`src/rtl/cpu_bus_pkg.sv`:
```
// Shared CPU bus definitions for memory-mapped responders.
// Holds the timer register offsets (DIV/TIMA/TMA/TAC relative to the timer base address),
// the TAC clock-select and timer FSM state enums, and the TAC tap helper function.
package cpu_bus_pkg;

  // Timer register offsets from the timer base address.
  localparam logic [1:0] TIMER_OFS_DIV  = 2'd0;
  localparam logic [1:0] TIMER_OFS_TIMA = 2'd1;
  localparam logic [1:0] TIMER_OFS_TMA  = 2'd2;
  localparam logic [1:0] TIMER_OFS_TAC  = 2'd3;

  // TAC[1:0] input clock select, named by the resulting TIMA rate in Hz.
  typedef enum logic [1:0] {
    TacClk4096   = 2'b00,
    TacClk262144 = 2'b01,
    TacClk65536  = 2'b10,
    TacClk16384  = 2'b11
  } tac_clk_sel_e;

  typedef enum logic [1:0] {
    TimerRun    = 2'd0,
    TimerOvf    = 2'd1,
    TimerReload = 2'd2
  } timer_state_e;

  // Gated tick signal: the system-counter bit picked by TAC[1:0], ANDed with the enable TAC[2].
  function automatic logic tac_tick_sig(logic [2:0] tac, logic [15:0] cnt);
    logic tap;
    tap = 1'b0;
    case (tac_clk_sel_e'(tac[1:0]))
      TacClk4096:   tap = cnt[9];
      TacClk262144: tap = cnt[3];
      TacClk65536:  tap = cnt[5];
      TacClk16384:  tap = cnt[7];
      default:      tap = 1'b0;
    endcase
    return tac[2] & tap;
  endfunction

endpackage

```
`src/rtl/timer_tick_detect.sv`:
```
// TIMA tick generator: selects the system-counter tap named by TAC, gates it with the TAC enable
// and emits a one-clk tick on each falling edge of the gated signal.
// Configuration macro: TIMER_DIV_GLITCH_EN
//   defined   - the history flop always holds last clk's tick_sig, so DIV/TAC writes that pull
//               tick_sig low produce a tick just like the free-running counter does.
//   undefined - DIV/TAC writes resync the history to the post-write tick_sig, so only the
//               free-running counter can produce ticks.
// Ports:
//   clk, reset_n  clock, asynchronous active-low reset
//   sys_cnt       current free-running system counter
//   tac           current TAC value
//   div_wr        DIV write commits at this edge
//   tac_wr        TAC write commits at this edge
//   tac_wdata     TAC value being written
//   tick          one-clk TIMA increment request
module timer_tick_detect
  import cpu_bus_pkg::*;
(
  input  logic        clk,
  input  logic        reset_n,
  input  logic [15:0] sys_cnt,
  input  logic [2:0]  tac,
  input  logic        div_wr,
  input  logic        tac_wr,
  input  logic [2:0]  tac_wdata,
  output logic        tick
);

  logic tick_sig;
  logic hist_q, hist_d;

  assign tick_sig = tac_tick_sig(tac, sys_cnt);
  assign tick     = hist_q & ~tick_sig;

`ifdef TIMER_DIV_GLITCH_EN
  logic unused_wr;
  assign unused_wr = ^{div_wr, tac_wr, tac_wdata};
  assign hist_d    = tick_sig;
`else
  always_comb begin
    hist_d = tick_sig;
    if (div_wr) begin
      // Counter restarts at 0, where every tap bit is low.
      hist_d = 1'b0;
    end else if (tac_wr) begin
      hist_d = tac_tick_sig(tac_wdata, sys_cnt);
    end
  end
`endif

  always_ff @(posedge clk or negedge reset_n) begin
    if (!reset_n) begin
      hist_q <= 1'b0;
    end else begin
      hist_q <= hist_d;
    end
  end

endmodule

```
`src/rtl/gb_timer.sv`:
```
// Memory-mapped DIV/TIMA/TMA/TAC timer responding on the CPU system bus.
// Configuration macro: TIMER_DIV_GLITCH_EN (see timer_tick_detect).
// Ports:
//   clk, reset_n   clock, asynchronous active-low reset
//   t_cycle        CPU T-cycle phase; writes commit when it is 3
//   mem_addr       CPU bus address
//   mem_enable     CPU bus access enable
//   mem_write      CPU bus write enable
//   mem_data_in    write data
//   mem_data_out   combinational read data, 8'hFF when not selected
//   mem_selected   access hits BASE_ADDR..BASE_ADDR+3
//   irq_timer      one-clk timer interrupt request
module gb_timer
  import cpu_bus_pkg::*;
#(
  parameter logic [15:0] BASE_ADDR = 16'hFF04
) (
  input  logic        clk,
  input  logic        reset_n,
  input  logic [1:0]  t_cycle,
  input  logic [15:0] mem_addr,
  input  logic        mem_enable,
  input  logic        mem_write,
  input  logic [7:0]  mem_data_in,
  output logic [7:0]  mem_data_out,
  output logic        mem_selected,
  output logic        irq_timer
);

  logic [15:0]  sys_cnt_q, sys_cnt_d;
  logic [7:0]   tima_q, tima_d;
  logic [7:0]   tma_q, tma_d;
  logic [2:0]   tac_q, tac_d;
  timer_state_e state_q, state_d;
  logic [1:0]   phase_q, phase_d;
  logic         irq_q, irq_d;

  logic [15:0] ofs;
  logic        wr_en, wr_div, wr_tima, wr_tma, wr_tac;
  logic        tick;

  // Unsigned wrap makes addresses below the base fall out of range too.
  assign ofs          = mem_addr - BASE_ADDR;
  assign mem_selected = mem_enable & (ofs < 16'd4);

  assign wr_en   = mem_selected & mem_write & (t_cycle == 2'd3);
  assign wr_div  = wr_en & (ofs[1:0] == TIMER_OFS_DIV);
  assign wr_tima = wr_en & (ofs[1:0] == TIMER_OFS_TIMA);
  assign wr_tma  = wr_en & (ofs[1:0] == TIMER_OFS_TMA);
  assign wr_tac  = wr_en & (ofs[1:0] == TIMER_OFS_TAC);

  always_comb begin
    mem_data_out = 8'hFF;
    if (mem_selected) begin
      unique case (ofs[1:0])
        TIMER_OFS_DIV:  mem_data_out = sys_cnt_q[15:8];
        TIMER_OFS_TIMA: mem_data_out = tima_q;
        TIMER_OFS_TMA:  mem_data_out = tma_q;
        TIMER_OFS_TAC:  mem_data_out = {5'b11111, tac_q};
        default:        mem_data_out = 8'hFF;
      endcase
    end
  end

  timer_tick_detect u_tick_detect (
    .clk       (clk),
    .reset_n   (reset_n),
    .sys_cnt   (sys_cnt_q),
    .tac       (tac_q),
    .div_wr    (wr_div),
    .tac_wr    (wr_tac),
    .tac_wdata (mem_data_in[2:0]),
    .tick      (tick)
  );

  assign sys_cnt_d = wr_div ? 16'h0000 : sys_cnt_q + 16'd1;
  assign tma_d     = wr_tma ? mem_data_in : tma_q;
  assign tac_d     = wr_tac ? mem_data_in[2:0] : tac_q;

  // Overflow FSM. phase counts the four clks spent in each of OVF and RELOAD.
  always_comb begin
    state_d = state_q;
    phase_d = phase_q;
    tima_d  = tima_q;
    irq_d   = 1'b0;
    unique case (state_q)
      TimerRun: begin
        if (wr_tima) begin
          tima_d = mem_data_in;
        end else if (tick) begin
          if (tima_q == 8'hFF) begin
            tima_d  = 8'h00;
            state_d = TimerOvf;
            phase_d = 2'd0;
          end else begin
            tima_d = tima_q + 8'd1;
          end
        end
      end
      TimerOvf: begin
        if (wr_tima) begin
          // CPU write cancels the pending reload and interrupt.
          tima_d  = mem_data_in;
          state_d = TimerRun;
        end else if (phase_q == 2'd3) begin
          tima_d  = tma_d;
          irq_d   = 1'b1;
          state_d = TimerReload;
          phase_d = 2'd0;
        end else begin
          phase_d = phase_q + 2'd1;
        end
      end
      TimerReload: begin
        // TIMA writes are ignored here; TMA writes pass straight through to TIMA.
        if (wr_tma) begin
          tima_d = mem_data_in;
        end
        if (phase_q == 2'd3) begin
          state_d = TimerRun;
        end else begin
          phase_d = phase_q + 2'd1;
        end
      end
      default: begin
        state_d = TimerRun;
      end
    endcase
  end

  always_ff @(posedge clk or negedge reset_n) begin
    if (!reset_n) begin
      sys_cnt_q <= 16'h0000;
      tima_q    <= 8'h00;
      tma_q     <= 8'h00;
      tac_q     <= 3'b000;
      state_q   <= TimerRun;
      phase_q   <= 2'd0;
      irq_q     <= 1'b0;
    end else begin
      sys_cnt_q <= sys_cnt_d;
      tima_q    <= tima_d;
      tma_q     <= tma_d;
      tac_q     <= tac_d;
      state_q   <= state_d;
      phase_q   <= phase_d;
      irq_q     <= irq_d;
    end
  end

  assign irq_timer = irq_q;

endmodule

```
`config.mk`:
```
export PLATFORM = ihp-sg13g2
export DESIGN_NAME = gb_timer
export DESIGN_NICKNAME = d
export VERILOG_FILES = /design/src/rtl/cpu_bus_pkg.sv /design/src/rtl/timer_tick_detect.sv /design/src/rtl/gb_timer.sv
export SDC_FILE = /design/constraint.sdc
export NUM_CORES = 1
export LEC_CHECK = 0
export BUFFER_PORTS_ARGS = -buffer_cell sg13g2_buf_2
export CAP_MARGIN = 15
export CORE_ASPECT_RATIO = 1.4
export CORE_MARGIN = 24
export CORE_UTILIZATION = 50
export CTS_CLUSTER_DIAMETER = 200
export CTS_CLUSTER_SIZE = 7
export DETAILED_ROUTE_END_ITERATION = 7
export GPL_ROUTABILITY_DRIVEN = 0
export PLACE_DENSITY = 0.73
export SLEW_MARGIN = 30
export SYNTH_ARGS = -nofsm -noshare
export SYNTH_HDL_FRONTEND = slang
export SYNTH_SLANG_ARGS = --single-unit
```
`constraint.sdc`:
```
create_clock -name clk -period 1.5 [get_ports clk]
set_clock_uncertainty 0.2 [all_clocks]
set_input_delay 0.075 -clock clk [delete_from_list [all_inputs] [get_ports clk]]
set_output_delay 0.075 -clock clk [all_outputs]
set_load 0.005 [all_outputs]
```
==> results_dict.tcl, run 1 <==
set metrics [dict create \
    ys_seq_area_share_pct 46.2 \
    cts-root-buf "buf_4" \
    design_area_um2 5400 \
    antenna_found_initial 0 \
    setup_slack_ps 75.3 \
    layout-drive-gt1-share_pct 19.6 \
    dp_hpwl_um 7140 \
    worstHoldStart "t_cycle[0]" \
    rows 28 \
    ys_types 33 \
    synth_top_cell_area_share_pct 46.2 \
    regToRegSetupSlack_ps 80 \
    antenna_cells 0 \
    dp_cells 330 \
    required_ps 1420 \
    ant_nets 0 \
    ys_seq_elements 41 \
    fin_crit_sh_pct 95.0 \
    cp.arrival_ps 1350 \
    cts_buffer_depth 2 \
    dpl_worst_slack_ps -60.0 \
    grt.overflow.total 0 \
    ir_drop_v 0.00310 \
    synth_top_area_cell "dfrbpq_1" \
    synth_area_um2 4350 \
    wire_per_inst_um 25.2 \
    drtIter0Drc 153 \
    wl_metal2_um 5380 \
    synthesis.instances 254 \
    clk_latency_ps 230 \
    r2r_start "tac_q[0]$_DFFE_PN0P_" \
    min_to "tma_q[7]$_DFF_PN0_" \
    yosysMostFrequentCell "dfrbpq_1" \
    worstHoldPathCells 6 \
    regArea_um2 2010 \
    core_um2 8330 \
    max_freq_ghz 0.702 \
    cts.sinks 41 \
    cp-end-kind "flop" \
    totalWireLength_um 9120 \
    power.leakage_uw 0.207 \
    holdWs_ps 103 \
    rsz0062_at_grt "true" \
    r2r_end "tima_q[2]$_DFFE_PN0P_" \
    ys.flop_type "dfrbpq_1" \
    reg2reg_depth 8 \
    crit_type "reg -> reg" \
    power_density_nw_per_um2 386 \
    tritoncts "done" \
    cp-start-kind "flop" \
    first_global_vias 2212 \
    drv_slew 0 \
    area_growth_syn_to_layout_pct 24.2 \
    initial_utilization_pct 52.2 \
    clkTransAtPathRegs_ps 50 \
    grt_pass1_wl_um 14700 \
    route.metal4.wl_um 358 \
    fp.dieH_um 158 \
    tap-cell-count 0 \
    vias_per_cell 6.06 \
    cts_buffers 9 \
    fp.dieArea_um2 20100 \
    status "completed" \
    io_pins 40 \
    grt_util_all_layers_pct 6.70 \
    h-tree-depth 3 \
    synth_common_cells "41 x dfrbpq_1, 34 x nor2_1, 24 x nand2_1" \
    report.final.hold_viol_count 0 \
    dr_total_vias 2193 \
    yosys-top-cells-area "dfrbpq_1 46%, mux2_1 6.3%, nor2_1 5.7%" \
    fin_nets 387 \
    yosysWarningCount 1 \
    placed_cell_area_um2 5000 \
    postSynthAreaPerCell_um2 17.1 \
    tightest_slew_ps 234 \
    synth.net_count 284 \
    period_needed_ps 1420 \
    finalSetupViolCount 0 \
    fin_cells 362 \
    port-buffer-count 39 \
    fillers 438 \
    drc_errors 0 \
    cap_violations 0 \
    multiInputGateArea_um2 2260 \
    die_x_um 127 \
    grt_max_degree 9 \
    first_pass_iters 4 \
    wl_metal3_um 3380 \
    drv_fanout 0 \
    maxSlewHeadroom_pct 90.7 \
    hold_class "in -> reg" \
    worst-path-max-fanout 8 \
]
how the worst max path moves through the flow:
| stage | startpoint | endpoint | slack, ps | cells after the start |
|---|---|---|---|---|
| 2_1_floorplan | sys_cnt_q[3]$_DFF_PN0_ | sys_cnt_q[15]$_DFF_PN0_ | 3 | 7 |
| 6_report | tac_q[0]$_DFFE_PN0P_ | tima_q[2]$_DFFE_PN0P_ | 80 | 8 |
| 3_3_place_gp | mem_addr[5] | tima_q[1]$_DFFE_PN0P_ | -20 | 9 |
| 5_1_grt | mem_addr[5] | mem_data_out[4] | -20 | 9 |
| 4_1_cts | sys_cnt_q[2]$_DFF_PN0_ | sys_cnt_q[15]$_DFF_PN0_ | 2 | 7 |
| 3_5_place_dp | mem_addr[5] | tima_q[1]$_DFFE_PN0P_ | -60 | 9 |
kinds of logic after synthesis:
logic type                synth area share, %
and+or+nand+nor                          23.7
buffers and inverters                    2.38
AOI/OAI and AO/OA                        10.0
xor gates and xnor gates                 7.01
DFF                                      46.2
muxes                                    10.6
sequential cells by signal, summed over array words and instances (netlist names):
| signal | cells |
|---|---|
| irq_timer | 1 |
| phase_q | 2 |
| sys_cnt_q | 16 |
| tac_q | 3 |
| tima_q | 8 |
| state_q | 2 |
| u_tick_detect.hist_q | 1 |
| tma_q | 8 |
cell usage in the layout (no fill, tap or decap), types with 9 or more instances in the layout:
cell type | netlist | routed
xor2_1 | 12 | 12
inv_1 | 4 | 11
buf_4 | 1 | 15
o21ai_1 | 17 | 17
mux2_1 | 15 | 15
nand3_1 | 11 | 11
xnor2_1 | 9 | 9
nand2b_1 | 11 | 11
dfrbpq_1 | 41 | 39
buf_2 | 1 | 43
buf_1 | 8 | 44
dlygate4sd3_1 | 0 | 9
nor2_1 | 34 | 34
nand2_1 | 24 | 23
critical path, stage by stage (launching register included):
cell and delay (ps):
dfrbpq_2 210, mux4_1 220, nand2_2 50, nand2_1 40
a22oi_1 60, o21ai_1 190, buf_2 180, a21oi_1 50
a21o_1 110
area by class of cell:
type	instances	area share (%)
Clock buffer	9	2.42
Clock inverter	7	0.705
Inverter	4	0.403
Multi-Input combinational cell	199	41.8
Sequential cell	41	37.3
Timing Repair Buffer	102	17.5
routing by layer:
metal   GRT usage (%)  part of all wire, %
Metal4          0.333                  3.9
Metal2           19.3                   59
Metal3           8.59                   37
Metal5              0                    0
metrics by stage:
step	util [%]	TNS (ps)	power, µW
after floorplan	-	0	1530
after global placement	60.1	-76.4	1580
after detailed placement	60.1	-347	1580
after CTS	63.9	0	2090
after global routing	64.8	-76.0	2150
final	64.8	0	2080
what timing repair did:
| item | in CTS | in global routing |
|---|---|---|
| resized for setup | 0 | 9 |
| setup buffers | 0 | 7 |
| hold buffers | 9 | 0 |
| pin swaps | 1 | 5 |
| endpoints found under the hold margin | 21 | 0 |
| endpoints found under the setup margin | 1 | 15 |
power by group:
group / switching [µW] / internal, µW
Combinational: 48.2 / 58.6
Clock: 269 / 234
Sequential: 4.05 / 1470
No activity file was read; power rests on OpenSTA's default activity.
==> run 2: changes to the inputs <==
--- a/config.mk
+++ b/config.mk
@@ -8,3 +8,3 @@
 export BUFFER_PORTS_ARGS = -buffer_cell sg13g2_buf_2
-export CAP_MARGIN = 15
+export CAP_MARGIN = 20
 export CORE_ASPECT_RATIO = 1.4
@@ -16,3 +16,3 @@
 export GPL_ROUTABILITY_DRIVEN = 0
-export PLACE_DENSITY = 0.73
+export PLACE_DENSITY = 0.7
 export SLEW_MARGIN = 30
==> constraint.sdc (replaced) <==
create_clock -name clk -period 1.6 [get_ports clk]
set_clock_uncertainty 0.2 [all_clocks]
set_input_delay 0.16 -clock clk [delete_from_list [all_inputs] [get_ports clk]]
set_output_delay 0.16 -clock clk [all_outputs]
set_load 0.005 [all_outputs]
==> run 2 against run 1 <==
Compared with the run above: total power decreased by 7.0%; flip-flop and latch count unchanged; sequential share of layout area increased by 0.77 points; critical path depth increased by 3; routed wire length decreased by 2.1%; clock power decreased by 8.9%; sequential power decreased by 6%; combinational power decreased by 8%; non-clock buffer count decreased by 11; critical endpoint is now tima_q[1]$_DFFE_PN0P_; largest power group unchanged.
==> results_dict.tcl, run 2 (same netlist as run 1, synthesis figures left out) <==
set metrics [dict create \
    antenna_found_initial 0 \
    fp.dieArea_um2 20100 \
    cts-root-buf "buf_4" \
    drc_errors 0 \
    grt_util_all_layers_pct 6.47 \
    antenna_cells 0 \
    crit_chain "buf_2 -> nand2b_1 -> or4_1 -> buf_1 -> or2_1 -> nor4_2 -> o21ai_1 -> buf_2 -> buf_4 -> a21oi_1 -> a21o_1" \
    wl_metal3_um 3660 \
    tritoncts "done" \
    clk_latency_ps 230 \
    grt_max_degree 9 \
    layout-drive-gt1-share_pct 18.8 \
    drtIter0Drc 145 \
    grt_pass1_wl_um 14200 \
    report.final.hold_viol_count 0 \
    gr-usage-metal2_pct 17.4 \
    totalWireLength_um 8920 \
    tap-cell-count 0 \
    crit_type "in -> reg" \
    fp.dieH_um 158 \
    dr_total_vias 2125 \
    wl_metal2_um 4940 \
    core_um2 8330 \
    port-buffer-count 39 \
    cp_slowest_cell "or4_1" \
    fin_nets 376 \
    period_needed_ps 1510 \
    power.leakage_uw 0.214 \
    p_int_uw 1650 \
    hold_class "reg -> reg" \
    cts.sinks 41 \
    rows 28 \
    die_x_um 127 \
    worst-path-max-fanout 6 \
    cpPeakStageDelay_ps 260 \
    wire_per_inst_um 25.4 \
    cap_violations 0 \
    clkTransAtPathRegs_ps 40 \
    max_freq_ghz 0.660 \
    reg.largest.list "sys_cnt_q (16), tima_q (8), tma_q (8)" \
    layout_common_cells "47 x buf_2, 40 x dfrbpq_1, 34 x nor2_1" \
    power_density_nw_per_um2 366 \
    power.switching_uw 286 \
    first_pass_iters 4 \
    drv_fanout 0 \
    fin_crit_sh_pct 94.7 \
    switching_share_pct 14.8 \
    use_metal4_pct 0.190 \
    io_pins 40 \
    cp-end-kind "flop" \
    critPathMostFrequentCell "buf_2" \
    cp-start-kind "input port" \
    ant_nets 0 \
    setup_slack_ps 85.0 \
    maxSlewHeadroom_pct 90.3 \
    grt.overflow.total 0 \
    gr-max-usage-layer "Metal2" \
    worstHoldPathCells 1 \
    setup_tns_ps 0 \
    first_global_vias 2187 \
    largest_register "sys_cnt_q" \
    h-tree-depth 3 \
    area_growth_syn_to_layout_pct 21.6 \
    dpl_worst_slack_ps -91.7 \
    reg2reg_depth 9 \
    p_clk_share_pct 23.7 \
    rsz0062_at_grt "false" \
    tightest_slew_ps 242 \
    finalSetupViolCount 0 \
    cts_buffer_depth 2 \
    final_common_cell "buf_2" \
    initial_utilization_pct 52.2 \
    pwr-share-seq_pct 71.2 \
    use_metal3_pct 9.34 \
    fillers 446 \
    vias_per_cell 6.05 \
    required_ps 1520 \
    comb_power_share_pct 5.1 \
    post-route-util_pct 63.5 \
    cts_buffers 9 \
    cp.arrival_ps 1430 \
    route.metal4.wl_um 318 \
    drv_slew 0 \
    largest_register_ffs 16 \
    dp_hpwl_um 7010 \
    status "completed" \
    ir_drop_v 0.00311 \
]
==> run 2: path summary, 6_finish.rpt <==
| check | start | end | slack [ps] |
|---|---|---|---|
| min in group asynchronous | reset_n | tima_q[1]$_DFFE_PN0P_ | 310 |
| hold / removal | sys_cnt_q[0]$_DFF_PN0_ | sys_cnt_q[0]$_DFF_PN0_ | 110 |
| setup / recovery | mem_addr[7] | tima_q[1]$_DFFE_PN0P_ | 90 |
| setup reg to reg | tac_q[0]$_DFFE_PN0P_ | tima_q[1]$_DFFE_PN0P_ | 110 |
| hold reg to reg | sys_cnt_q[0]$_DFF_PN0_ | sys_cnt_q[0]$_DFF_PN0_ | 110 |
| max in group asynchronous | reset_n | state_q[1]$_DFFE_PN0P_ | 510 |
==> run 2: area by class of cell <==
| type | count | area, µm² | share of cell area, % |
|---|---|---|---|
| multi-input cells | 199 | 2240 | 42.3 |
| repair buffers | 91 | 849 | 16.1 |
| flip-flops and latches | 41 | 2010 | 38.0 |
| inverters | 4 | 21.8 | 0.412 |
| clock inverters | 7 | 38.1 | 0.721 |
| clock buffers | 9 | 131 | 2.47 |
==> run 2: power groups by stage <==
stage	clock [µW]	sequential, µW	combinational, µW
2_1_floorplan	0	1400	32.9
3_3_place_gp	0	1400	83.1
3_5_place_dp	0	1400	84.7
4_1_cts	473	1380	98.3
5_1_grt	517	1380	107
6_report	459	1380	98.5
==> run 2: worst max-delay path: cells and delay by family <==
kind,cells,cell delay (ps)
buffers and inverters,4,350
AOI/OAI and AO/OA,3,270
and+or+nand+nor,4,650
==> run 2: what timing repair did <==
item | CTS | global route
setup endpoints to repair | 0 | 9
hold endpoints to repair | 17 | 0
hold buffers | 9 | 0
setup buffers | 0 | 4
gates resized for setup | 0 | 2
==> run 2: per-layer routing <==
metal	up-vias	part of all wire [%]
Metal3	46	41
Metal2	955	55
Metal5	-	0
Metal4	0	3.6
Metal1	1124	-
==> run 2: metrics by stage <==
step	total power [µW]	instances	hold WS, ps	area [µm²]
after CTS	1950	347	115	5250
after floorplan	1430	254	57.0	4350
after global placement	1480	322	101	4930
final	1940	351	112	5290
after global routing	2000	351	136	5290
after detailed placement	1480	322	102	4930
